==> src/rtl/heap_array_allocator_if.sv <==
// Request/response and heap-write bundle for heap_array_allocator.
//
// Signals:
//   req_valid/req_free/req_array  request from the engine (alloc when req_free=0).
//   req_ready                     allocator can take a request this cycle.
//   resp_valid/resp_array/resp_error
//                                 one-cycle completion pulse with result.
//   heap_we/heap_addr/heap_data   heap write port used to zero a new array.
//
// Modports:
//   slave  - the allocator.
//   master - the requesting engine / heap.
interface heap_array_allocator_if #(
  parameter int MemoryElementWidth = 12,
  parameter int HeapAddrWidth      = 7
);
  logic                          req_valid;
  logic                          req_free;
  logic [MemoryElementWidth-1:0] req_array;
  logic                          req_ready;
  logic                          resp_valid;
  logic [MemoryElementWidth-1:0] resp_array;
  logic                          resp_error;
  logic                          heap_we;
  logic [HeapAddrWidth-1:0]      heap_addr;
  logic [MemoryElementWidth-1:0] heap_data;

  modport slave (
    input  req_valid, req_free, req_array,
    output req_ready, resp_valid, resp_array, resp_error,
    output heap_we, heap_addr, heap_data
  );

  modport master (
    output req_valid, req_free, req_array,
    input  req_ready, resp_valid, resp_array, resp_error,
    input  heap_we, heap_addr, heap_data
  );
endinterface

==> src/rtl/heap_array_allocator.sv <==
// Allocation controller for the heap arrays of the test-program engine.
// Keeps the array-in-use bitmap, a LIFO stack of freed ids, a per-array
// size table and allocation statistics. One alloc/free request is served
// at a time; every successful alloc zeroes the array's heap area
// (NArea words starting at id*NArea) before the response is issued.
//
// Ports:
//   clock          rising-edge clock.
//   reset          asynchronous, active-high reset.
//   bus            request/response handshake and heap write port (slave).
//   size_we        write size_value into the size table at size_array.
//   size_array     size table index for both write and read.
//   size_value     size to write.
//   size_rd        combinational size table read at size_array.
//   allocs_in_use  number of arrays currently allocated.
//   allocs_max     high-water mark of allocs_in_use.
module heap_array_allocator #(
  parameter int MemoryElementWidth = 12,
  parameter int NArrays            = 20,
  parameter int NArea              = 4,
  parameter int HeapAddrWidth      = 7
) (
  input  logic                          clock,
  input  logic                          reset,
  heap_array_allocator_if.slave         bus,
  input  logic                          size_we,
  input  logic [MemoryElementWidth-1:0] size_array,
  input  logic [MemoryElementWidth-1:0] size_value,
  output logic [MemoryElementWidth-1:0] size_rd,
  output logic [MemoryElementWidth-1:0] allocs_in_use,
  output logic [MemoryElementWidth-1:0] allocs_max
);

  localparam int IdxW = (NArrays > 1) ? $clog2(NArrays) : 1;
  localparam logic [MemoryElementWidth-1:0] NArraysW = MemoryElementWidth'(NArrays);
  localparam logic [MemoryElementWidth-1:0] LastWord = MemoryElementWidth'(NArea - 1);

  typedef enum logic [1:0] {
    IDLE  = 2'd0,
    CLEAR = 2'd1,
    RESP  = 2'd2
  } stateT;

  stateT                         state;
  logic [NArrays-1:0]            bitmap;
  logic [MemoryElementWidth-1:0] freedStack [NArrays];
  logic [MemoryElementWidth-1:0] stackTop;
  logic [MemoryElementWidth-1:0] nextNew;
  logic [MemoryElementWidth-1:0] sizeTable [NArrays];
  logic [MemoryElementWidth-1:0] allocsInUse;
  logic [MemoryElementWidth-1:0] allocsMax;
  logic [MemoryElementWidth-1:0] curId;
  logic [MemoryElementWidth-1:0] writeIdx;
  logic                          reqReady;
  logic                          respValid;
  logic [MemoryElementWidth-1:0] respArray;
  logic                          respError;
  logic                          heapWe;
  logic [HeapAddrWidth-1:0]      heapAddr;

  logic                          allocAvail;
  logic                          allocFromStack;
  logic [MemoryElementWidth-1:0] allocId;
  logic [HeapAddrWidth-1:0]      allocBase;
  logic [MemoryElementWidth-1:0] inUseInc;
  logic                          freeInRange;
  logic                          freeOk;
  logic                          sizeInRange;

  // Pick the id an alloc would receive: most recently freed id first,
  // then the next never-used id, otherwise nothing is available.
  always_comb begin
    allocAvail     = 1'b1;
    allocFromStack = 1'b0;
    allocId        = '0;
    if (stackTop != '0) begin
      allocFromStack = 1'b1;
      allocId        = freedStack[IdxW'(stackTop - 1'b1)];
    end else if (nextNew < NArraysW) begin
      allocId = nextNew;
    end else begin
      allocAvail = 1'b0;
    end
  end

  // Request qualification and derived values used by the state machine.
  always_comb begin
    allocBase   = HeapAddrWidth'(allocId * NArea);
    inUseInc    = allocsInUse + 1'b1;
    freeInRange = (bus.req_array < NArraysW);
    freeOk      = freeInRange ? bitmap[IdxW'(bus.req_array)] : 1'b0;
    sizeInRange = (size_array < NArraysW);
  end

  // Size table read port; out-of-range indices read as zero.
  always_comb begin
    size_rd = '0;
    if (sizeInRange) begin
      size_rd = sizeTable[IdxW'(size_array)];
    end
  end

  assign bus.req_ready  = reqReady;
  assign bus.resp_valid = respValid;
  assign bus.resp_array = respArray;
  assign bus.resp_error = respError;
  assign bus.heap_we    = heapWe;
  assign bus.heap_addr  = heapAddr;
  assign bus.heap_data  = '0;
  assign allocs_in_use  = allocsInUse;
  assign allocs_max     = allocsMax;

  // Main controller. The size table write sits ahead of the state machine
  // so that an alloc clearing the same entry on the same edge overrides it.
  // Heap writes are set up on the accept edge so the NArea zeroing writes
  // occupy the cycles directly after accept, followed by the response.
  always_ff @(posedge clock or posedge reset) begin
    if (reset) begin
      state       <= IDLE;
      bitmap      <= '0;
      stackTop    <= '0;
      nextNew     <= '0;
      allocsInUse <= '0;
      allocsMax   <= '0;
      curId       <= '0;
      writeIdx    <= '0;
      reqReady    <= 1'b1;
      respValid   <= 1'b0;
      respArray   <= '0;
      respError   <= 1'b0;
      heapWe      <= 1'b0;
      heapAddr    <= '0;
      for (int i = 0; i < NArrays; i++) begin
        freedStack[i] <= '0;
        sizeTable[i]  <= '0;
      end
    end else begin
      if (size_we && sizeInRange) begin
        sizeTable[IdxW'(size_array)] <= size_value;
      end

      case (state)
        IDLE: begin
          if (bus.req_valid && reqReady) begin
            reqReady <= 1'b0;
            if (!bus.req_free) begin
              if (allocAvail) begin
                if (allocFromStack) begin
                  stackTop <= stackTop - 1'b1;
                end else begin
                  nextNew <= nextNew + 1'b1;
                end
                bitmap[IdxW'(allocId)]    <= 1'b1;
                sizeTable[IdxW'(allocId)] <= '0;
                allocsInUse <= inUseInc;
                if (inUseInc > allocsMax) begin
                  allocsMax <= inUseInc;
                end
                curId    <= allocId;
                writeIdx <= '0;
                heapWe   <= 1'b1;
                heapAddr <= allocBase;
                state    <= CLEAR;
              end else begin
                respValid <= 1'b1;
                respError <= 1'b1;
                respArray <= '0;
                state     <= RESP;
              end
            end else begin
              respValid <= 1'b1;
              respArray <= bus.req_array;
              state     <= RESP;
              if (freeOk) begin
                bitmap[IdxW'(bus.req_array)]  <= 1'b0;
                freedStack[IdxW'(stackTop)]   <= bus.req_array;
                stackTop    <= stackTop + 1'b1;
                allocsInUse <= allocsInUse - 1'b1;
                respError   <= 1'b0;
              end else begin
                respError <= 1'b1;
              end
            end
          end
        end

        CLEAR: begin
          if (writeIdx == LastWord) begin
            heapWe    <= 1'b0;
            heapAddr  <= '0;
            respValid <= 1'b1;
            respError <= 1'b0;
            respArray <= curId;
            state     <= RESP;
          end else begin
            writeIdx <= writeIdx + 1'b1;
            heapAddr <= heapAddr + 1'b1;
          end
        end

        RESP: begin
          respValid <= 1'b0;
          respError <= 1'b0;
          reqReady  <= 1'b1;
          state     <= IDLE;
        end

        default: begin
          state <= IDLE;
        end
      endcase
    end
  end

endmodule

==> src/flat_wrapper.sv <==
// flat-port wrapper written by rule: the top's interface ports become plain ports
module heap_array_allocator_flat 
#(
  parameter int MemoryElementWidth = 12,
  parameter int NArrays            = 20,
  parameter int NArea              = 4,
  parameter int HeapAddrWidth      = 7
)
  (clock, reset, size_we, size_array, size_value, size_rd, allocs_in_use, allocs_max, bus_req_valid, bus_req_free, bus_req_array, bus_req_ready, bus_resp_valid, bus_resp_array, bus_resp_error, bus_heap_we, bus_heap_addr, bus_heap_data);
  heap_array_allocator_if #(.MemoryElementWidth(MemoryElementWidth), .HeapAddrWidth(HeapAddrWidth)) bus_i ();
  input  logic clock;
  input  logic reset;
  input  logic size_we;
  input  logic [MemoryElementWidth-1:0] size_array;
  input  logic [MemoryElementWidth-1:0] size_value;
  output logic [MemoryElementWidth-1:0] size_rd;
  output logic [MemoryElementWidth-1:0] allocs_in_use;
  output logic [MemoryElementWidth-1:0] allocs_max;
  input wire logic [$bits(bus_i.req_valid)-1:0] bus_req_valid;
  input wire logic [$bits(bus_i.req_free)-1:0] bus_req_free;
  input wire logic [$bits(bus_i.req_array)-1:0] bus_req_array;
  output wire logic [$bits(bus_i.req_ready)-1:0] bus_req_ready;
  output wire logic [$bits(bus_i.resp_valid)-1:0] bus_resp_valid;
  output wire logic [$bits(bus_i.resp_array)-1:0] bus_resp_array;
  output wire logic [$bits(bus_i.resp_error)-1:0] bus_resp_error;
  output wire logic [$bits(bus_i.heap_we)-1:0] bus_heap_we;
  output wire logic [$bits(bus_i.heap_addr)-1:0] bus_heap_addr;
  output wire logic [$bits(bus_i.heap_data)-1:0] bus_heap_data;
  assign bus_i.req_valid = bus_req_valid;
  assign bus_i.req_free = bus_req_free;
  assign bus_i.req_array = bus_req_array;
  assign bus_req_ready = bus_i.req_ready;
  assign bus_resp_valid = bus_i.resp_valid;
  assign bus_resp_array = bus_i.resp_array;
  assign bus_resp_error = bus_i.resp_error;
  assign bus_heap_we = bus_i.heap_we;
  assign bus_heap_addr = bus_i.heap_addr;
  assign bus_heap_data = bus_i.heap_data;
  heap_array_allocator #(.MemoryElementWidth(MemoryElementWidth), .NArrays(NArrays), .NArea(NArea), .HeapAddrWidth(HeapAddrWidth)) u_core (.clock(clock), .reset(reset), .bus(bus_i), .size_we(size_we), .size_array(size_array), .size_value(size_value), .size_rd(size_rd), .allocs_in_use(allocs_in_use), .allocs_max(allocs_max));
endmodule
==> config.mk <==
export PLATFORM = asap7
export DESIGN_NAME = heap_array_allocator_flat
export DESIGN_NICKNAME = d
export VERILOG_FILES = /design/src/rtl/heap_array_allocator_if.sv /design/src/rtl/heap_array_allocator.sv /design/src/flat_wrapper.sv
export SDC_FILE = /design/constraint.sdc
export NUM_CORES = 2
export LEC_CHECK = 0
export BUFFER_PORTS_ARGS = -buffer_cell BUFx2_ASAP7_75t_R
export CELL_PAD_IN_SITES_DETAIL_PLACEMENT = 0
export CELL_PAD_IN_SITES_GLOBAL_PLACEMENT = 1
export CORE_MARGIN = 3
export CORE_UTILIZATION = 52
export CORNER = TC
export CTS_CLUSTER_DIAMETER = 30
export DETAILED_ROUTE_END_ITERATION = 12
export HOLD_SLACK_MARGIN = 5.0
export PLACE_DENSITY_LB_ADDON = 0.1
export SLEW_MARGIN = 20
export SYNTH_ARGS = -nofsm -noshare
export SYNTH_HDL_FRONTEND = slang
export SYNTH_SLANG_ARGS = --single-unit
==> constraint.sdc <==
# times in ps, capacitances in fF
create_clock -name clock -period 2980 [get_ports clock]
set_input_delay 149 -clock clock [delete_from_list [all_inputs] [get_ports clock]]
set_output_delay 149 -clock clock [all_outputs]
set_load 2 [all_outputs]
; Word-level counts from Yosys, hierarchy flattened
; Index checks and enable logic that the tools add are counted.
[word_totals]
in_bits = 41
out_inout_bits = 71
register_bits = 597
elab_cells = 202
[classes]
bitwise_logic = 11
magnitude_cmp = 15
reduce_logical = 27
mux = 78
n_eq_ne = 10
add_sub_neg = 7
[ops]
columns = op, count
row1 = 240-bit 2-to-1 mux, 5
row2 = 240-bit bitwise mux, 2
row3 = 12-bit 2-to-1 mux, 25
row4 = 240-bit AND, 1
row5 = 240-bit NOT, 1
row6 = 12-bit demux with 5-bit select, 3
row7 = 12-bit binary-select mux with 5-bit select, 2
row8 = 20-bit 2-to-1 mux, 3
row9 = 12-bit by 1-bit adder with 12-bit output (second input constant), 4
row10 = 12-bit one-hot mux with 2 select lines, 2
row11 = 12-bit by 5-bit < comparator with 1-bit output (second input constant), 3
row12 = 7-bit 2-to-1 mux, 4
row13 = 5-bit AND reduction, 5
row14 = 6-bit greater-or-equal comparator (second input constant), 4
row15 = 5-bit NOT with 6-bit output, 4
row16 = 4-bit AND reduction, 6
row17 = 12-bit by 1-bit subtractor with 12-bit output (second input constant), 2
row18 = 20-bit AND, 1
row19 = 20-bit NOT, 1
row20 = 20-bit bitwise OR, 1
row21 = 1-bit 2-to-1 mux, 19
row22 = 6-bit by 1-bit < comparator with 1-bit output (second input constant), 3
row23 = 7-bit one-hot mux with 2 select lines, 1
row24 = 12-bit by 2-bit equality test with 1-bit output (second input constant), 1
row25 = 22 further kinds, 45

; Longest topological paths before layout
[logic_depth]
word_depth = 17
mapped_depth = 12
depth_no_buf = 9

; Worst setup path before layout
; No wires, ideal clock.
[synth_timing]
path_kind = input to output
from = input port size_array[1]
to = output port size_rd[10]
arrival_time_ps = 422.8
stages = 9
required_ps = 2831.0
n_path_buf = 4
slack_ps = 2408.2
cell_sequence = BUFx2 BUFx2 BUFx2 BUFx2 NAND2x1 OA211x2 OR3x1 AO32x1 OA211x2
[synth_via]
elab_chain_len = 5
[synth_rtl]
columns = element, line
row1 = start: declaration, flat_wrapper.sv:14  ; input logic [MemoryElementWidth-1:0] size_array;
row2 = 5-bit NOT with 6-bit output (not written as such), heap_array_allocator.sv:99  ; size_rd = sizeTable[IdxW'(size_array)];
row3 = 12-bit binary-select mux with 5-bit select, heap_array_allocator.sv:99
row4 = 12-bit 2-to-1 mux (not written as such) (2 in a row), heap_array_allocator.sv:99
row5 = 12-bit 2-to-1 mux (*), heap_array_allocator.sv:98  ; if (sizeInRange) begin
row6 = end: declaration, flat_wrapper.sv:16  ; output logic [MemoryElementWidth-1:0] size_rd;
; Mark *: on every way between the ends. The rest lies on a longest branch, timed or not. The select of a mux whose other input is x is not followed.

; Worst setup path after layout
[layout_timing]
from = input port size_array[1]
to = output port size_rd[0]
; The elaborated chain is that of the path after synthesis.

==> metrics.md <==
| Metric | Value |
|---|---|
| Grt total ovfl | 0 |
| Critical setup path kind | in2out |
| Worst VDD drop | 0.594 mV |
| Die Width | 36.4 um |
| Hold Violations, Final | 0 |
| M4 wire len | 1210 um |
| Minimum clock period after layout | 808 ps |
| Share of layout cells above drive strength 1 | 0.269 |
| Lkg Pwr | 375 nW |
| Htree depth | 2 |
| Number of setup buffers added after CTS | 0 |
| Critical path buffer and inverter count | 4 |
| Worst hold-check path type | reg2reg |
| Total die area | 0.00133 mm^2 |
| PD cells | 1660 mW/mm^2 |
| CP max stage delay | 94 ps |
| Sink Count | 597 |
| Most frequent cells in the layout | DFFASRHQNx1, TIEHIx1, NAND2x1 |
| Vias in the first global route | 29200 |
| Post-synthesis adder-cell area fraction | 0.000273 |
| Delay-heaviest family, CP | buffers and inverters |
| Switch share | 0.363 |
| Tightest Pin Transition | 257 ps |
| Clock slew at reported path FFs | 15 ps |
| DRC | 0 |
| Io pins | 112 |
| Clock Skews | 12.7 ps |
| GRT Util Overall | 0.102 |
| CP most frequent cell | OA21x2 |
| Clock Latency Late Sink | 97 ps |
| Main flop type after synthesis | DFFASRHQNx1 |
| Inserted Clock Buffers | 36 |
| Post-Route WL | 11600 um |
| Ys async rst share | 1.00 |
| Unrepaired setup endpoints after global routing | no |
| Count of pins over their slew limit | 0 |
| Flop pwr share | 0.379 |
| Detailed Place HPWL | 7730 um |
| Core area | 910 um^2 |
| Top Registers | u_core.freedStack: 240 flops, u_core.sizeTable: 240 flops, u_core.bitmap: 20 flops |
| Fraction of the mapped netlist area in simple logic gates | 0.214 |
| Register area share after synthesis | 0.470 |
| Rows | 111 |
| Netlist Area Pre-Place | 481 um^2 |
| #FFs+latches synth | 597 |
| Hold bufs inserted after CTS | 0 |
| DR pass1 iterations | 4 |
| Element type at the critical path start | input pin |
| Via-to-Cell Ratio | 8.23 |
| CP cell instances | BUFx4 > INVx2 > BUFx3 > NAND2x1 > OA22x2 > OA211x2 > AO21x1 > OA21x2 > NOR2x1 > OA21x2 > BUFx2 |
| Clock buffer depth | 3 |
| DR WL/cell | 2.85 um |
| Clock Tree Root | BUFx8 |
| N_diodes | 0 |
| Initial DRC count | 897 |
| Rel. slew slack | 0.198 |
| Global-route wire length before repair | 17300 um |
| Yosys warning count | 1 |
| M3 wire len | 5860 um |
| Crit-path max FO | 75 |
| Nets | 3816 |
| Post-layout util | 0.572 |
| Comb pwr share | 0.411 |
| Max cap viols | 0 |
| Vias post-DR | 33600 |
| Compound-Gate Fraction of Synth Area | 0.223 |
| Part of the power in the clock network | 0.211 |
| Post-route ant nets | 0 |
| Post-cts sizing count | 0 |
| Die H | 36.4 um |
| Fin crit share | 0.271 |
| Largest net degree at the start of global routing | 160 |
| Setup TNS | 0 ps |
| Wl on M2 | 4110 um |
| Outcome | finished, final reports clean |
| XOR/XNOR share of the synthesized area | 0.0191 |
| CTS tree | done |
| Setup violations, final | 0 |
| P&R area growth vs syn | 8.11% |
| Distinct cell type count after synthesis | 41 |
| Internal Power | 551 uW |
| Initial Util | 0.529 |
| Fillers | 4798 |
| Port bufs | 99 |
| Total power | 866 uW |
| Main combinational cell family by area after synthesis | compound AO/OA/AOI/OAI gates |
| Switch Pwr | 314 uW |
| GP Congestion | 0.603 |
| FMAX | 1.24 GHz |
| Synthesized area per cell | 0.146 um^2 |
| CP max stage cell | INVx2 |
| CP arrival | 659 ps |
| CP Capture Type | output pin |
| Required time worst endpoint | 2831 ps |
| Mapped Cells | 3298 |
[Yosys cell counts (4+ instances only)]
library cell,count,area share
DFFASRHQNx1,597,0.47
NAND2x1,464,0.084
OA211x2,390,0.095
BUFx2,291,0.044
INVx1,280,0.025
NOR2x1,182,0.033
OA21x2,162,0.034
AO21x1,156,0.028
AND2x2,132,0.024
OR3x1,114,0.021
AND3x1,68,0.012
AOI211x1,65,0.024
OR4x1,47,0.010
XNOR2x2,45,0.015
OR2x2,42,0.0076
OAI21x1,39,0.0095
OR5x1,35,0.0085
AND5x1,26,0.0063
AOI21x1,25,0.0061
AND4x1,24,0.0051
AO32x1,18,0.0044
AO211x2,16,0.0078
AO221x1,12,0.0036
OA222x2,12,0.0044
XOR2x2,10,0.0033
OA22x2,9,0.0027
BUFx6f,6,0.0018
OAI22x1,6,0.0018
NAND3x1,5,0.0017
AO22x1,4,0.0011
BUFx3,4,0.00073
[through the flow]
stage	hold WS (ps)	setup WS (ps)	instances	area, um^2
floorplan	50.0	570	3905	508
global placement	51.6	2194	4004	503
detailed placement	52.4	2188	4006	503
CTS	51.9	2189	4070	518
global route	53.9	2167	4079	520
finish	51.8	2172	4079	520
[power by group through the flow]
stage | combinational, mW | clock [mW] | sequential [mW]
finish | 0.355 | 0.182 | 0.328
CTS | 0.351 | 0.184 | 0.328
global placement | 0.347 | 0 | 0.332
detailed placement | 0.350 | 0 | 0.333
floorplan | 0.314 | 0 | 0.329
global route | 0.370 | 0.191 | 0.331
[cell families (layout without fill, tap and decap cells)]
| kind of cell | after synthesis | after routing |
|---|---|---|
| xor+xnor | 57 | 57 |
| simple gates | 1142 | 1142 |
| fa+ha+maj | 1 | 1 |
| buf+inv | 583 | 479 |
| compound gates | 916 | 916 |
| other cells | 2 | 609 |
| flops | 597 | 597 |
[cell type report]
class / instances / area [um^2] / area share
clock inverters: 12 / 1.05 / 0.00202
flip-flops and latches: 597 / 226 / 0.435
well taps: 278 / 8.11 / 0.0156
repair buffers: 135 / 12.3 / 0.0237
tie cells: 609 / 26.6 / 0.0512
clock buffers: 52 / 13.6 / 0.0262
multi-input cells: 2116 / 220 / 0.423
inverters: 280 / 12.3 / 0.0237
[routing by layer]
metal | track usage | vias up | part of all wire
M6 | 0 | 0 | 0
M5 | 0.0261 | 0 | 0.039
M3 | 0.212 | 2378 | 0.50
M1 | - | 11700 | -
M4 | 0.0163 | 217 | 0.10
M7 | 0 | - | 0
M2 | 0.240 | 19300 | 0.35
[path summary, 6_finish.rpt]
path | start | to | slack (ps) | cells past startpoint
setup / recovery | size_array[1] | size_rd[0] | 2172 | 11
max in group asynchronous | reset | u_core.freedStack[145]$_DFFE_PP0P_ | 2474 | 7
hold reg to reg | u_core.nextNew[7]$_DFFE_PP0P_ | u_core.nextNew[7]$_DFFE_PP0P_ | 52 | 1
setup reg to reg | u_core.stackTop[0]$_DFFE_PP0P_ | u_core.sizeTable[42]$_DFF_PP0_ | 2339 | 9
min in group asynchronous | reset | u_core.sizeTable[152]$_DFF_PP0_ | 67 | 2
hold / removal | u_core.nextNew[7]$_DFFE_PP0P_ | u_core.nextNew[7]$_DFFE_PP0P_ | 52 | 1
No activity file was read; power rests on OpenSTA's default activity.
